==> config.mk <==
export PLATFORM = ihp-sg13g2
export DESIGN_NAME = multicycle_ctrl
export DESIGN_NICKNAME = d
export VERILOG_FILES = /design/src/rtl/rv_ctrl_pkg.sv /design/src/rtl/ctrl_decoder.sv /design/src/rtl/multicycle_ctrl.sv
export SDC_FILE = /design/constraint.sdc
export NUM_CORES = 1
export LEC_CHECK = 0
export BUFFER_PORTS_ARGS = -buffer_cell sg13g2_buf_1
export CORE_MARGIN = 20
export CORE_UTILIZATION = 35
export CTS_CLUSTER_DIAMETER = 30
export DETAILED_ROUTE_END_ITERATION = 7
export PLACE_DENSITY_LB_ADDON = 0.25
export SLEW_MARGIN = 20
export SYNTH_ARGS = -nofsm -noshare
export SYNTH_HDL_FRONTEND = slang
export SYNTH_SLANG_ARGS = --single-unit
==> constraint.sdc <==
create_clock -name clk -period 1.5 [get_ports clk]
set_input_delay 0.3 -clock clk [delete_from_list [all_inputs] [get_ports clk]]
set_output_delay 0.3 -clock clk [all_outputs]
set_load 0.05 [all_outputs]
==> src/rtl/rv_ctrl_pkg.sv <==
// Shared encodings for the multicycle RV32I control unit.
//   - RV32I base opcodes recognised by the decoder
//   - FSM state encoding (also visible on state_o)
//   - Select encodings for the immediate mux, PC mux and writeback mux
//   - Internal jump / memory-operation classes produced by the decoder
//   - Trap error codes
package rv_ctrl_pkg;

    localparam logic [6:0] OPC_LUI    = 7'b0110111;
    localparam logic [6:0] OPC_AUIPC  = 7'b0010111;
    localparam logic [6:0] OPC_JAL    = 7'b1101111;
    localparam logic [6:0] OPC_JALR   = 7'b1100111;
    localparam logic [6:0] OPC_BRANCH = 7'b1100011;
    localparam logic [6:0] OPC_LOAD   = 7'b0000011;
    localparam logic [6:0] OPC_STORE  = 7'b0100011;
    localparam logic [6:0] OPC_OP_IMM = 7'b0010011;
    localparam logic [6:0] OPC_OP     = 7'b0110011;

    localparam int OPC_COUNT = 9;
    localparam logic [OPC_COUNT-1:0][6:0] LEGAL_OPCODES = {
        OPC_LUI, OPC_AUIPC, OPC_JAL, OPC_JALR, OPC_BRANCH,
        OPC_LOAD, OPC_STORE, OPC_OP_IMM, OPC_OP
    };

    typedef enum logic [2:0] {
        ST_FETCH  = 3'd0,
        ST_DECODE = 3'd1,
        ST_EXEC   = 3'd2,
        ST_MEM    = 3'd3,
        ST_WB     = 3'd4,
        ST_TRAP   = 3'd5
    } state_t;

    // Values must track the immediate generator's mux inputs one-for-one.
    typedef enum logic [2:0] {
        IMM_I       = 3'd0,
        IMM_S       = 3'd1,
        IMM_B       = 3'd2,
        IMM_U       = 3'd3,
        IMM_J       = 3'd4,
        IMM_I_SHAMT = 3'd5
    } imm_sel_t;

    typedef enum logic [1:0] {
        PC_PLUS4 = 2'd0,
        PC_IMM   = 2'd1,
        PC_ALU   = 2'd2
    } pc_sel_t;

    typedef enum logic [1:0] {
        WB_ALU = 2'd0,
        WB_MEM = 2'd1,
        WB_PC4 = 2'd2
    } wb_sel_t;

    typedef enum logic [1:0] {
        JT_NONE   = 2'd0,
        JT_BRANCH = 2'd1,
        JT_JAL    = 2'd2,
        JT_JALR   = 2'd3
    } jump_t;

    typedef enum logic [1:0] {
        MO_NONE  = 2'd0,
        MO_LOAD  = 2'd1,
        MO_STORE = 2'd2
    } mem_op_t;

    typedef enum logic [1:0] {
        ERR_NONE    = 2'd0,
        ERR_ILLEGAL = 2'd1,
        ERR_TIMEOUT = 2'd2
    } err_t;

endpackage

==> src/rtl/ctrl_decoder.sv <==
// Combinational instruction decoder for the multicycle controller.
// Ports:
//   instr       - instruction register contents
//   imm_sel     - immediate format select for the immediate mux
//   alu_src_imm - ALU operand B comes from the immediate
//   wb_sel      - register writeback source
//   jump_type   - none / conditional branch / JAL / JALR
//   mem_op      - none / load / store
//   legal       - opcode is one of the nine supported base opcodes
module ctrl_decoder
    import rv_ctrl_pkg::*;
(
    input  logic [31:0] instr,
    output imm_sel_t    imm_sel,
    output logic        alu_src_imm,
    output wb_sel_t     wb_sel,
    output jump_t       jump_type,
    output mem_op_t     mem_op,
    output logic        legal
);

    logic [6:0]           opcode;
    logic [2:0]           funct3;
    logic [OPC_COUNT-1:0] opc_hit;
    logic                 unused_bits;

    assign opcode      = instr[6:0];
    assign funct3      = instr[14:12];
    assign unused_bits = ^{instr[31:15], instr[11:7]};

    genvar gi;
    generate
        for (gi = 0; gi < OPC_COUNT; gi++) begin : g_legal
            assign opc_hit[gi] = (opcode == LEGAL_OPCODES[gi]);
        end
    endgenerate

    assign legal = |opc_hit;

    always_comb begin
        imm_sel     = IMM_I;
        alu_src_imm = 1'b0;
        wb_sel      = WB_ALU;
        jump_type   = JT_NONE;
        mem_op      = MO_NONE;
        case (opcode)
            OPC_LUI, OPC_AUIPC: begin
                imm_sel     = IMM_U;
                alu_src_imm = 1'b1;
            end
            OPC_JAL: begin
                imm_sel   = IMM_J;
                wb_sel    = WB_PC4;
                jump_type = JT_JAL;
            end
            OPC_JALR: begin
                alu_src_imm = 1'b1;
                wb_sel      = WB_PC4;
                jump_type   = JT_JALR;
            end
            OPC_LOAD: begin
                alu_src_imm = 1'b1;
                wb_sel      = WB_MEM;
                mem_op      = MO_LOAD;
            end
            OPC_STORE: begin
                imm_sel     = IMM_S;
                alu_src_imm = 1'b1;
                mem_op      = MO_STORE;
            end
            OPC_BRANCH: begin
                imm_sel   = IMM_B;
                jump_type = JT_BRANCH;
            end
            OPC_OP_IMM: begin
                alu_src_imm = 1'b1;
                // Shifts-by-immediate use only the 5-bit shamt field.
                if (funct3 == 3'b001 || funct3 == 3'b101) begin
                    imm_sel = IMM_I_SHAMT;
                end
            end
            default: ;
        endcase
    end

endmodule

==> src/rtl/multicycle_ctrl.sv <==
// Multicycle RV32I control FSM: FETCH -> DECODE -> EXEC -> [MEM] -> [WB].
// Ports:
//   clk, rst                  - clock, synchronous active-high reset
//   instr                     - instruction register contents
//   mem_ready                 - memory handshake complete (FETCH/MEM only)
//   br_taken                  - datapath branch compare result
//   mem_req, mem_we           - memory request / store strobe
//   mem_is_fetch              - current request is an instruction fetch
//   ir_we, pc_we, reg_we      - IR load, PC update, register-file write
//   pc_sel, imm_sel, wb_sel   - datapath mux selects
//   alu_src_imm               - ALU operand B from immediate
//   state_o                   - current FSM state
//   trap, err_code            - sticky trap flag and its cause
module multicycle_ctrl
    import rv_ctrl_pkg::*;
#(
    parameter int unsigned MEM_WAIT_MAX = 15
) (
    input  logic        clk,
    input  logic        rst,
    input  logic [31:0] instr,
    input  logic        mem_ready,
    input  logic        br_taken,
    output logic        mem_req,
    output logic        mem_we,
    output logic        mem_is_fetch,
    output logic        ir_we,
    output logic        pc_we,
    output logic [1:0]  pc_sel,
    output logic [2:0]  imm_sel,
    output logic        alu_src_imm,
    output logic        reg_we,
    output logic [1:0]  wb_sel,
    output logic [2:0]  state_o,
    output logic        trap,
    output logic [1:0]  err_code
);

    // Counter value on the last allowed wait cycle; a miss there times out.
    localparam logic [3:0] WAIT_LAST = 4'(MEM_WAIT_MAX - 1);

    state_t   state_reg, state_next;
    logic [3:0] wait_cnt_reg, wait_cnt_next;
    err_t     err_reg, err_next;
    imm_sel_t imm_sel_reg;
    logic     alu_src_imm_reg;
    wb_sel_t  wb_sel_reg;
    pc_sel_t  pc_sel_reg;
    jump_t    jump_reg;
    mem_op_t  mem_op_reg;

    imm_sel_t dec_imm_sel;
    logic     dec_alu_src_imm;
    wb_sel_t  dec_wb_sel;
    jump_t    dec_jump;
    mem_op_t  dec_mem_op;
    logic     dec_legal;
    pc_sel_t  dec_pc_sel;

    logic     latch_decode;
    logic     wait_timeout;
    logic     mem_req_c, mem_we_c, mem_is_fetch_c, ir_we_c, pc_we_c, reg_we_c;
    pc_sel_t  pc_sel_c;

    ctrl_decoder u_decoder (
        .instr       (instr),
        .imm_sel     (dec_imm_sel),
        .alu_src_imm (dec_alu_src_imm),
        .wb_sel      (dec_wb_sel),
        .jump_type   (dec_jump),
        .mem_op      (dec_mem_op),
        .legal       (dec_legal)
    );

    // The writeback-time PC target is known at decode; branches override it in EXEC.
    always_comb begin
        case (dec_jump)
            JT_JAL:  dec_pc_sel = PC_IMM;
            JT_JALR: dec_pc_sel = PC_ALU;
            default: dec_pc_sel = PC_PLUS4;
        endcase
    end

    assign latch_decode = (state_reg == ST_DECODE) && dec_legal;
    assign wait_timeout = !mem_ready && (wait_cnt_reg == WAIT_LAST);

    always_ff @(posedge clk) begin
        if (rst) begin
            state_reg       <= ST_FETCH;
            wait_cnt_reg    <= '0;
            err_reg         <= ERR_NONE;
            imm_sel_reg     <= IMM_I;
            alu_src_imm_reg <= 1'b0;
            wb_sel_reg      <= WB_ALU;
            pc_sel_reg      <= PC_PLUS4;
            jump_reg        <= JT_NONE;
            mem_op_reg      <= MO_NONE;
        end else begin
            state_reg    <= state_next;
            wait_cnt_reg <= wait_cnt_next;
            err_reg      <= err_next;
            if (latch_decode) begin
                imm_sel_reg     <= dec_imm_sel;
                alu_src_imm_reg <= dec_alu_src_imm;
                wb_sel_reg      <= dec_wb_sel;
                pc_sel_reg      <= dec_pc_sel;
                jump_reg        <= dec_jump;
                mem_op_reg      <= dec_mem_op;
            end
        end
    end

    always_comb begin
        state_next     = state_reg;
        err_next       = err_reg;
        wait_cnt_next  = '0;   // any state change clears the counter
        mem_req_c      = 1'b0;
        mem_we_c       = 1'b0;
        mem_is_fetch_c = 1'b0;
        ir_we_c        = 1'b0;
        pc_we_c        = 1'b0;
        reg_we_c       = 1'b0;
        pc_sel_c       = pc_sel_reg;
        case (state_reg)
            ST_FETCH: begin
                mem_req_c      = 1'b1;
                mem_is_fetch_c = 1'b1;
                if (mem_ready) begin
                    ir_we_c    = 1'b1;
                    state_next = ST_DECODE;
                end else if (wait_timeout) begin
                    state_next = ST_TRAP;
                    err_next   = ERR_TIMEOUT;
                end else begin
                    wait_cnt_next = wait_cnt_reg + 4'd1;
                end
            end
            ST_DECODE: begin
                if (dec_legal) begin
                    state_next = ST_EXEC;
                end else begin
                    state_next = ST_TRAP;
                    err_next   = ERR_ILLEGAL;
                end
            end
            ST_EXEC: begin
                if (jump_reg == JT_BRANCH) begin
                    pc_we_c    = 1'b1;
                    pc_sel_c   = br_taken ? PC_IMM : PC_PLUS4;
                    state_next = ST_FETCH;
                end else if (mem_op_reg != MO_NONE) begin
                    state_next = ST_MEM;
                end else begin
                    state_next = ST_WB;
                end
            end
            ST_MEM: begin
                mem_req_c = 1'b1;
                mem_we_c  = (mem_op_reg == MO_STORE);
                if (mem_ready) begin
                    if (mem_op_reg == MO_STORE) begin
                        pc_we_c    = 1'b1;
                        pc_sel_c   = PC_PLUS4;
                        state_next = ST_FETCH;
                    end else begin
                        state_next = ST_WB;
                    end
                end else if (wait_timeout) begin
                    state_next = ST_TRAP;
                    err_next   = ERR_TIMEOUT;
                end else begin
                    wait_cnt_next = wait_cnt_reg + 4'd1;
                end
            end
            ST_WB: begin
                reg_we_c   = 1'b1;
                pc_we_c    = 1'b1;
                state_next = ST_FETCH;
            end
            ST_TRAP: ;   // absorbing until rst
            default: state_next = ST_FETCH;
        endcase
    end

    // Strobes are suppressed during the reset cycle itself.
    assign mem_req      = mem_req_c      & ~rst;
    assign mem_we       = mem_we_c       & ~rst;
    assign mem_is_fetch = mem_is_fetch_c & ~rst;
    assign ir_we        = ir_we_c        & ~rst;
    assign pc_we        = pc_we_c        & ~rst;
    assign reg_we       = reg_we_c       & ~rst;

    assign pc_sel      = pc_sel_c;
    assign imm_sel     = imm_sel_reg;
    assign alu_src_imm = alu_src_imm_reg;
    assign wb_sel      = wb_sel_reg;
    assign state_o     = state_reg;
    assign trap        = (state_reg == ST_TRAP);
    assign err_code    = err_reg;

endmodule

### Word-level counts from Yosys, hierarchy flattened

Index checks and enable logic that the tools add are counted.

| storage, ports and cells | value |
|---|---|
| bits in registers | 21 |
| bits of input ports | 36 |
| output and inout bits | 20 |
| word-level logic and storage cells | 90 |

| cells by class | value |
|---|---|
| reductions and logical operators | 14 |
| add/sub/neg operators | 1 |
| bitwise gates (word level) | 8 |
| muxes and demuxes | 34 |
| equal/unequal tests | 24 |

Operators with widths:

| operator | count |
|---|---|
| $pmux 3 s5 | 2 |
| $mux 3 | 8 |
| $eq 7x6->1 const B | 3 |
| $eq 7x7->1 const B | 3 |
| $pmux 2 s2 | 5 |
| $eq 7x5->1 const B | 2 |
| $mux 2 | 6 |
| $mux 1 | 11 |
| $eq 3x3->1 const B | 3 |
| $reduce_or 9->1 | 1 |
| $eq 7x2->1 const B | 1 |
| $and 1x1->1 | 6 |
| $eq 2x2->1 const B | 3 |
| $eq 3x1->1 const B | 2 |
| $eq 3x2->1 const B | 2 |
| $pmux 2 s3 | 1 |
| $reduce_or 2->1 | 3 |
| $reduce_or 6->1 | 1 |
| $add 4x1->4 const B | 1 |
| $eq 4x4->1 const B | 1 |
| $ne 2x2->1 const B | 2 |
| $reduce_and 4->1 | 1 |
| $reduce_bool 2->1 | 2 |
| $reduce_or 4->1 | 1 |
| 8 further kinds | 10 |

### Logic depth before layout (Yosys ltp)

Gate-level depths: netlist (run 1).

| depth | value |
|---|---|
| word-level depth | 5 |
| gate-level depth with buffers | 7 |
| gate-level depth less buffers | 5 |

### Hierarchy

From an unflattened synthesis (run 1), not the netlist that was laid out.

| unflattened totals | value |
|---|---|
| cells, all modules | 168 |
| area, all modules | 2469.3 sq um |

Modules (own cells, without submodules):

| module | instances | area each (sq um) | sequential area each (sq um) | cells an instance |
|---|---|---|---|---|
| multicycle_ctrl | 1 | 2122.8 | 1028.8 | 131 |
| ctrl_decoder | 1 | 346.5 | 0.0 | 37 |

### Worst setup path after synthesis (run 1)

OpenSTA, ideal clock, no wires.

| timing | value |
|---|---|
| path kind | register to output |
| start | reg state_reg[2] (netlist: state_o[2]) |
| end | out pc_we |
| setup slack | -337 ps |
| arrival | 1537 ps |
| cell stages (with the launch flop) | 4 |
| buffers on the path | 0 |
| required time | 1200 ps |
| path through | dfrbpq_1 > inv_1 > nor4_1 > or2_1 |

| on the way | value |
|---|---|
| word-level cells in the longest chain between the ends | 3 |
| elaborated cells on any way between the ends | 5 |
| those cells by class | eq/ne: 3; mux: 1; bitwise: 1 |

RTL lines:

| element | RTL line | text |
|---|---|---|
| from (decl) | multicycle_ctrl.sv:42 | `state_t state_reg, state_next;` |
| from (signal assigned) | multicycle_ctrl.sv:99 | `state_reg <= state_next;` |
| $eq 3x3->1 / $eq 3x2->1 (equally long branches) | multicycle_ctrl.sv:124 | `case (state_reg)` |
| $pmux 1 s3 (*) | multicycle_ctrl.sv:124 |  |
| $and 1x1->1 (*) | multicycle_ctrl.sv:190 | `assign pc_we = pc_we_c & ~rst;` |
| to (decl) | multicycle_ctrl.sv:28 | `output logic pc_we,` |

Every way passes the cells marked *; elsewhere a longest branch is shown, timed or not.

### Worst setup path in the final report (run 1)

| timing | value |
|---|---|
| start | reg state_reg[1] (netlist: state_o[1]) |
| end | out pc_sel[0] |

| on the way | value |
|---|---|
| word-level cells in the longest chain between the ends | 2 |
| elaborated cells on any way between the ends | 3 |
| those cells by class | eq/ne: 2; mux: 1 |

RTL lines:

| element | RTL line | text |
|---|---|---|
| $eq 3x2->1 | multicycle_ctrl.sv:124 |  |
| $pmux 2 s2 (*) | multicycle_ctrl.sv:124 |  |
| to (decl) | multicycle_ctrl.sv:29 | `output logic [1:0] pc_sel,` |

Marked as above.

==> results of run 1 <==
[cell type report]
type                    instances  area share
clock buffers                   5      0.0274
clock inverters                 1     0.00205
inverters                       8      0.0164
multi-input cells             114       0.420
flip-flops and latches         19       0.351
tie cells                      19      0.0520
repair buffers                 45       0.131
[how the worst max path moves through the flow]
stage | endpoint | from | cells after the start
5_1_grt | pc_we | state_o[1] | 7
3_5_place_dp | imm_sel[1] | instr[3] | 7
2_1_floorplan | pc_we | state_o[2] | 3
4_1_cts | pc_sel[0] | state_o[0] | 6
6_report | pc_sel[0] | state_o[1] | 6
3_3_place_gp | imm_sel[1] | instr[3] | 7
[where the power goes]
| group | switching [mW] | internal, mW |
|---|---|---|
| Clock | 0.109 | 0.124 |
| Sequential | 0.00843 | 0.702 |
| Combinational | 0.106 | 0.0504 |
[critical path: cells and delay by family (launching register included)]
family / cells / cell delay (ns)
AO/OA/AOI/OAI: 2 / 0.23
buffers and inverters: 2 / 0.30
flip-flops: 1 / 0.22
AND/OR/NAND/NOR: 2 / 0.19
[through the flow]
step | cell area [sq um] | util | power (mW)
CTS | 2630 | 0.471 | 1.11
detailed placement | 2550 | 0.457 | 0.873
finish | 2650 | 0.475 | 1.10
floorplan | 2280 | - | 0.827
global route | 2650 | 0.475 | 1.14
global placement | 2550 | 0.457 | 0.870
[logic make-up (layout without fill, tap and decap cells)]
| group | count (synthesis) | in the layout |
|---|---|---|
| simple gates | 88 | 88 |
| buf+inv | 16 | 59 |
| flops | 19 | 19 |
| other cells | 1 | 19 |
| xor+xnor | 3 | 3 |
| compound gates | 23 | 23 |
[timing repair]
item,CTS,global route
resized for setup,1,4
endpoints found under the setup margin,1,3
setup buffers,0,0
[layer usage]
| metal | share of wire | up-vias | global-route usage | routed length, microns |
|---|---|---|---|---|
| Metal5 | 0.0021 | - | 0 | 9 |
| Metal4 | 0.019 | 3 | 0 | 80 |
| Metal3 | 0.48 | 21 | 0.0724 | 2030 |
| Metal2 | 0.50 | 499 | 0.107 | 2140 |
| Metal1 | - | 630 | - | - |
[synthesized netlist by cell type]
cell type  number  area share
a21oi_1        14       0.059
and2_1          8       0.034
xnor2_1         1      0.0068
buf_2           2      0.0085
nor4_1          6       0.031
nand2b_1        4       0.017
nor2b_2         1      0.0059
nor2b_1        10       0.042
inv_1           8       0.020
or2_1           1      0.0042
or4_1           1      0.0068
xor2_1          2       0.014
and4_1          1      0.0068
a221oi_1        3       0.020
nor3_1          7       0.030
a21o_1          1      0.0059
a22oi_1         2       0.010
tiehi           1      0.0034
a21oi_2         1      0.0068
buf_1           5       0.017
dfrbpq_1       19        0.44
nand2_1        13       0.044
buf_4           1      0.0068
o21ai_1         2      0.0085
or3_1           2       0.012
nor2_1         20       0.068
nand3b_1        3       0.018
nor3_2          2       0.015
or2_2           1      0.0051
nand3_1         5       0.021
nand4_1         3       0.015
==> results.toml, run 1 <==
[placement]
dp_hpwl_microns = 3580
gp_congestion = 0.529
preCtsSetupSlack_ns = 0.134
port_buffers = 32
place_inst = 205

[worst_setup_path]
cpPeakStageDelay_ns = 0.22
worstReg2RegEnd = "imm_sel[1]"
critPathArrivalTime_ns = 1.13
cp-end-kind = "output port"
path_max_fanout = 5
crit_path_cell_trace = "buf_2 > nand2_1 > nor2_1 > a21oi_2 > a21o_1 > buf_1"
cp.required_ns = 1.20
slowest_stage = "dfrbpq_1"
cp-start-kind = "flop"
rrSetupSlack_ns = 0.29
critical_path_class = "reg2out"
reg2reg_depth = 6
r2r-start = "state_o[0]"

[logic_synthesis]
synth-xor-area-share = 0.0204
synth_warnings = 1
ys_ff_latch = 19
synth.yosys.seq_area_share = 0.436
synth_comb_area_leader = "simple AND/OR/NAND/NOR gates"
syn_inst = 150
synth.mux.area_fraction = 0
yosys.area_share.simple = 0.376
synth_cell_types = 31
synth_area_sq_um = 2140
avgSynthCellArea_sq_um = 14.2
synth_compound_area_frac = 0.111

[sta]
slew_headroom = 0.878
drv_fanout = 0
fin_crit_ns = 1.43
finalSetupViolations = 0
clock_skew_ns = 0.00485
fmax_mhz = 701
fin_crit_sh = 0.951
setup-tns-final_ns = 0
rsz0062_at_grt = "no"
holdWs_ns = 0.297
hold_violations = 0
worst_pin_slew_ns = 0.307
worst_slack_ns = 0.0733
maxSlewViolCount = 0

[routing]
drtIter0Drc = 66
drc = 0
via_per_inst = 5.46
wl_per_cell_microns = 20.2
wl_microns = 4260
vias = 1153
first_pass_iters = 4
antenna_left = 0

[floorplan]
initial_core_util = 0.382
die_h_microns = 118
die-width_microns = 118
num_rows = 19
nWellTaps = 0
die-area_sq_um = 14000
ios = 56
core_sq_um = 5580

[finish]
multi_input_area_sq_um = 1110
register_area_sq_um = 931
fin_nets = 248
drive_gt1_frac = 0.0806
fillCellCount = 351
layout_common_cells = "buf_1 (41), nor2_1 (20), dfrbpq_1 (19), tiehi (19)"
layout_commonest_cell = "buf_1"
syn_to_final_growth_pct = 24.1
largest_reg_flops = 4
fin_cells = 211
diodes = 0

[clock_network]
cts.sinks = 19
h-tree-depth = 2
cts_made_buffers = 5
clkLatencyLatePin_ns = 0.18
clockRootBuffer = "buf_4"
cts_tree = "done"
clkSlewWorstSetupHoldPaths_ns = 0.04
cts_hold_buf = 0
clockBufferDepth = 2

[pwr]
p_leak_nw = 189
power_density_nw_per_um2 = 415
vdd_ir_drop_max_v = 0.00153

[global_route]
grt_pass1_wl_microns = 7020
gr-usage-all-layers = 0.0438
grt_max_degree = 9
antenna_found_initial = 0
grt_overflow_total = 0
first_global_vias = 1237

[min_path]
hold_path.class = "reg2reg"
hold_end = "pc_sel_reg[1]"
whs_path_depth = 2
holdCritStartpoint = "pc_sel_reg[1]"

[status]
run_status = "finished, final reports clean"

[run]
drv_cap = 0
(Power assumes the default switching activity.)
==> run 2: changes to the inputs <==
--- a/config.mk
+++ b/config.mk
@@ -5,6 +5,8 @@
 export SDC_FILE = /design/constraint.sdc
 export NUM_CORES = 1
 export LEC_CHECK = 0
+export ABC_AREA = 1
+export ABC_CLOCK_PERIOD_IN_PS = 1800
 export BUFFER_PORTS_ARGS = -buffer_cell sg13g2_buf_1
 export CORE_MARGIN = 20
 export CORE_UTILIZATION = 35
==> constraint.sdc (replaced) <==
create_clock -name clk -period 1.8 [get_ports clk]
set_input_delay 0.36 -clock clk [delete_from_list [all_inputs] [get_ports clk]]
set_output_delay 0.36 -clock clk [all_outputs]
set_load 0.05 [all_outputs]
==> run 2 against run 1 <==
Die area increased by 1.7%. Cell count increased by 10%. Setup slack improved by 0.11 ns. Clock power decreased by 14%. Critical path depth increased by 1. Core utilization decreased by 3.2 points. Hold slack got worse by 0.0087 ns. Sequential share of layout area increased by 0.22 points. Largest cell class unchanged. Largest power group unchanged.
==> results.toml, run 2 <==
[worst_setup_path]
worstReg2RegEnd = "mem_op_reg[1]"
critPathLaunch = "state_o[1]"
cp-start-kind = "flop"
r2r-start = "state_o[0]"
cp.required_ns = 1.44
path_max_fanout = 6
rrSetupSlack_ns = 0.59
critical_path_class = "reg2out"
reg2reg_depth = 7
critPathArrivalTime_ns = 1.25
cp-end-kind = "output port"

[finish]
fin_area_sq_um = 2630
drive_gt1_frac = 0.0558
syn_to_final_growth_pct = 20.2
fin_nets = 270
largest_reg_flops = 4
fillCellCount = 412
layout_commonest_cell = "buf_1"
diodes = 0
layout_common_cells = "buf_1 (35), nor2_1 (33), nand2_1 (32), inv_1 (26)"

[logic_synthesis]
avgSynthCellArea_sq_um = 12.3
synth.most_common_cell = "nor2_1"
ys_ff_latch = 19
yosys-top-cells-count = "nor2_1 (33), nand2_1 (32), inv_1 (25), dfrbpq_1 (19)"
synthDominantCellAreaShare = 0.425
synth.yosys.seq_area_share = 0.425
synth_cell_types = 23
synth_area_sq_um = 2190
ys_top_cells_by_area = "dfrbpq_1 (42%), nor2_1 (11%), nand2_1 (11%)"
synth_flop_cell = "dfrbpq_1"
synth_warnings = 1
synth_top_cell_by_area = "dfrbpq_1"
syn_inst = 178

[routing]
drtIter0Drc = 42
vias = 1142
antenna_left = 0
wl_per_cell_microns = 17.6
drc = 0
first_pass_iters = 4
via_per_inst = 4.90
wl_microns = 4110

[pwr]
combPwrFrac = 0.196
p_int_mw = 0.756
seqPwrFrac = 0.607
swShare = 0.257
power.switching_mw = 0.262
finalPower_mw = 1.02
power_density_nw_per_um2 = 386
p_leak_nw = 207
power_frac_clock = 0.196
vdd_ir_drop_max_v = 0.00177

[clock_network]
cts.sinks = 19
clkLatencyLatePin_ns = 0.19
clockBufferDepth = 2
cts_tree = "done"
cts_setup_buffers = 0
clockRootBuffer = "buf_4"
cts_hold_buf = 0
cts_made_buffers = 5
clkSlewWorstSetupHoldPaths_ns = 0.04
cts_resized = 0
h-tree-depth = 2

[sta]
finalSetupViolations = 0
maxSlewViolCount = 0
fmax_mhz = 620
setup-tns-final_ns = 0
fin_crit_ns = 1.61
rsz0062_at_grt = "no"
holdWs_ns = 0.288
worst_pin_slew_ns = 0.279
clock_skew_ns = 0.00299
fin_crit_sh = 0.896
worst_slack_ns = 0.187
hold_violations = 0
slew_headroom = 0.889
drv_fanout = 0

[placement]
place_area_sq_um = 2560
dp_hpwl_microns = 3460
gp_congestion = 0.503
port_buffers = 32
preCtsSetupSlack_ns = 0.340

[global_route]
gr-usage-all-layers = 0.0435
antenna_found_initial = 0
grt_pass1_wl_microns = 6830
grt_overflow_total = 0
grt_max_degree = 9
first_global_vias = 1239

[min_path]
holdCritStartpoint = "wait_cnt_reg[0]"
hold_path.class = "reg2reg"
hold_end = "wait_cnt_reg[0]"
whs_path_depth = 1

[floorplan]
nWellTaps = 0
die_h_microns = 119
die-area_sq_um = 14200
core_sq_um = 5950
ios = 56
num_rows = 20
initial_core_util = 0.368
die-width_microns = 119

[run]
drv_cap = 0

[status]
run_status = "finished, final reports clean"
run 2: cell count changes after synthesis, sizes merged, moves of 3 or more:
cell    delta
a21oi      -3
a221oi     -3
and2       -8
buf        -4
inv       +19
nand2     +20
nand3      +7
nand3b     -3
nor2      +16
nor2b      -4
nor4       -5
run 2: layout make-up:
class                           instances  area [sq um]  area share
Tie cell                               19           138      0.0523
Clock inverter                          1          5.44     0.00207
Sequential cell                        19           931       0.353
Timing Repair Buffer                   35           254      0.0964
Inverter                               27           154      0.0585
Multi-Input combinational cell        127          1080       0.410
Clock buffer                            5          72.6      0.0275
run 2: metrics by stage:
stage | utilization | instances
after floorplan | - | 196
after global placement | 0.430 | 227
after detailed placement | 0.430 | 227
after CTS | 0.443 | 233
after global routing | 0.443 | 233
final | 0.443 | 233
run 2: worst max path at each step:
| stage | to | slack (ns) | cells after the start |
|---|---|---|---|
| floorplan | pc_we | 0.28 | 3 |
| global placement | imm_sel[1] | 0.34 | 11 |
| detailed placement | imm_sel[1] | 0.34 | 11 |
| CTS | pc_we | 0.17 | 7 |
| global route | pc_we | 0.06 | 7 |
| finish | pc_we | 0.19 | 7 |
run 2: metal layers:
layer	up-vias	wire, microns	global-route usage
Metal1	669	-	-
Metal2	473	2050	0.103
Metal3	0	2060	0.0744
Metal4	0	0	0
Metal5	-	0	0
run 2: worst max-delay path: stages (launching register included):
cell	delay, ns
dfrbpq_1	0.24
inv_1	0.08
nor3_1	0.15
nor2b_1	0.17
a21oi_1	0.05
inv_1	0.07
a21o_1	0.11
buf_1	0.20
run 2: logic make-up (layout without fill, tap and decap cells):
group / count (synthesis) / in the layout / share of synthesized area
AO/OA/AOI/OAI: 18 / 18 / 0.0786
XOR/XNOR: 1 / 1 / 0.00662
buffers and inverters: 31 / 68 / 0.0844
flip-flops: 19 / 19 / 0.425
other: 1 / 19 / 0.00331
AND/OR/NAND/NOR: 108 / 108 / 0.402
run 2: power by group through the flow:
| stage | logic, mW | clock network, mW | registers (mW) |
|---|---|---|---|
| finish | 0.200 | 0.200 | 0.618 |
| global placement | 0.200 | 0 | 0.625 |
| floorplan | 0.123 | 0 | 0.652 |
| detailed placement | 0.202 | 0 | 0.625 |
| global route | 0.223 | 0.227 | 0.620 |
| CTS | 0.202 | 0.207 | 0.618 |
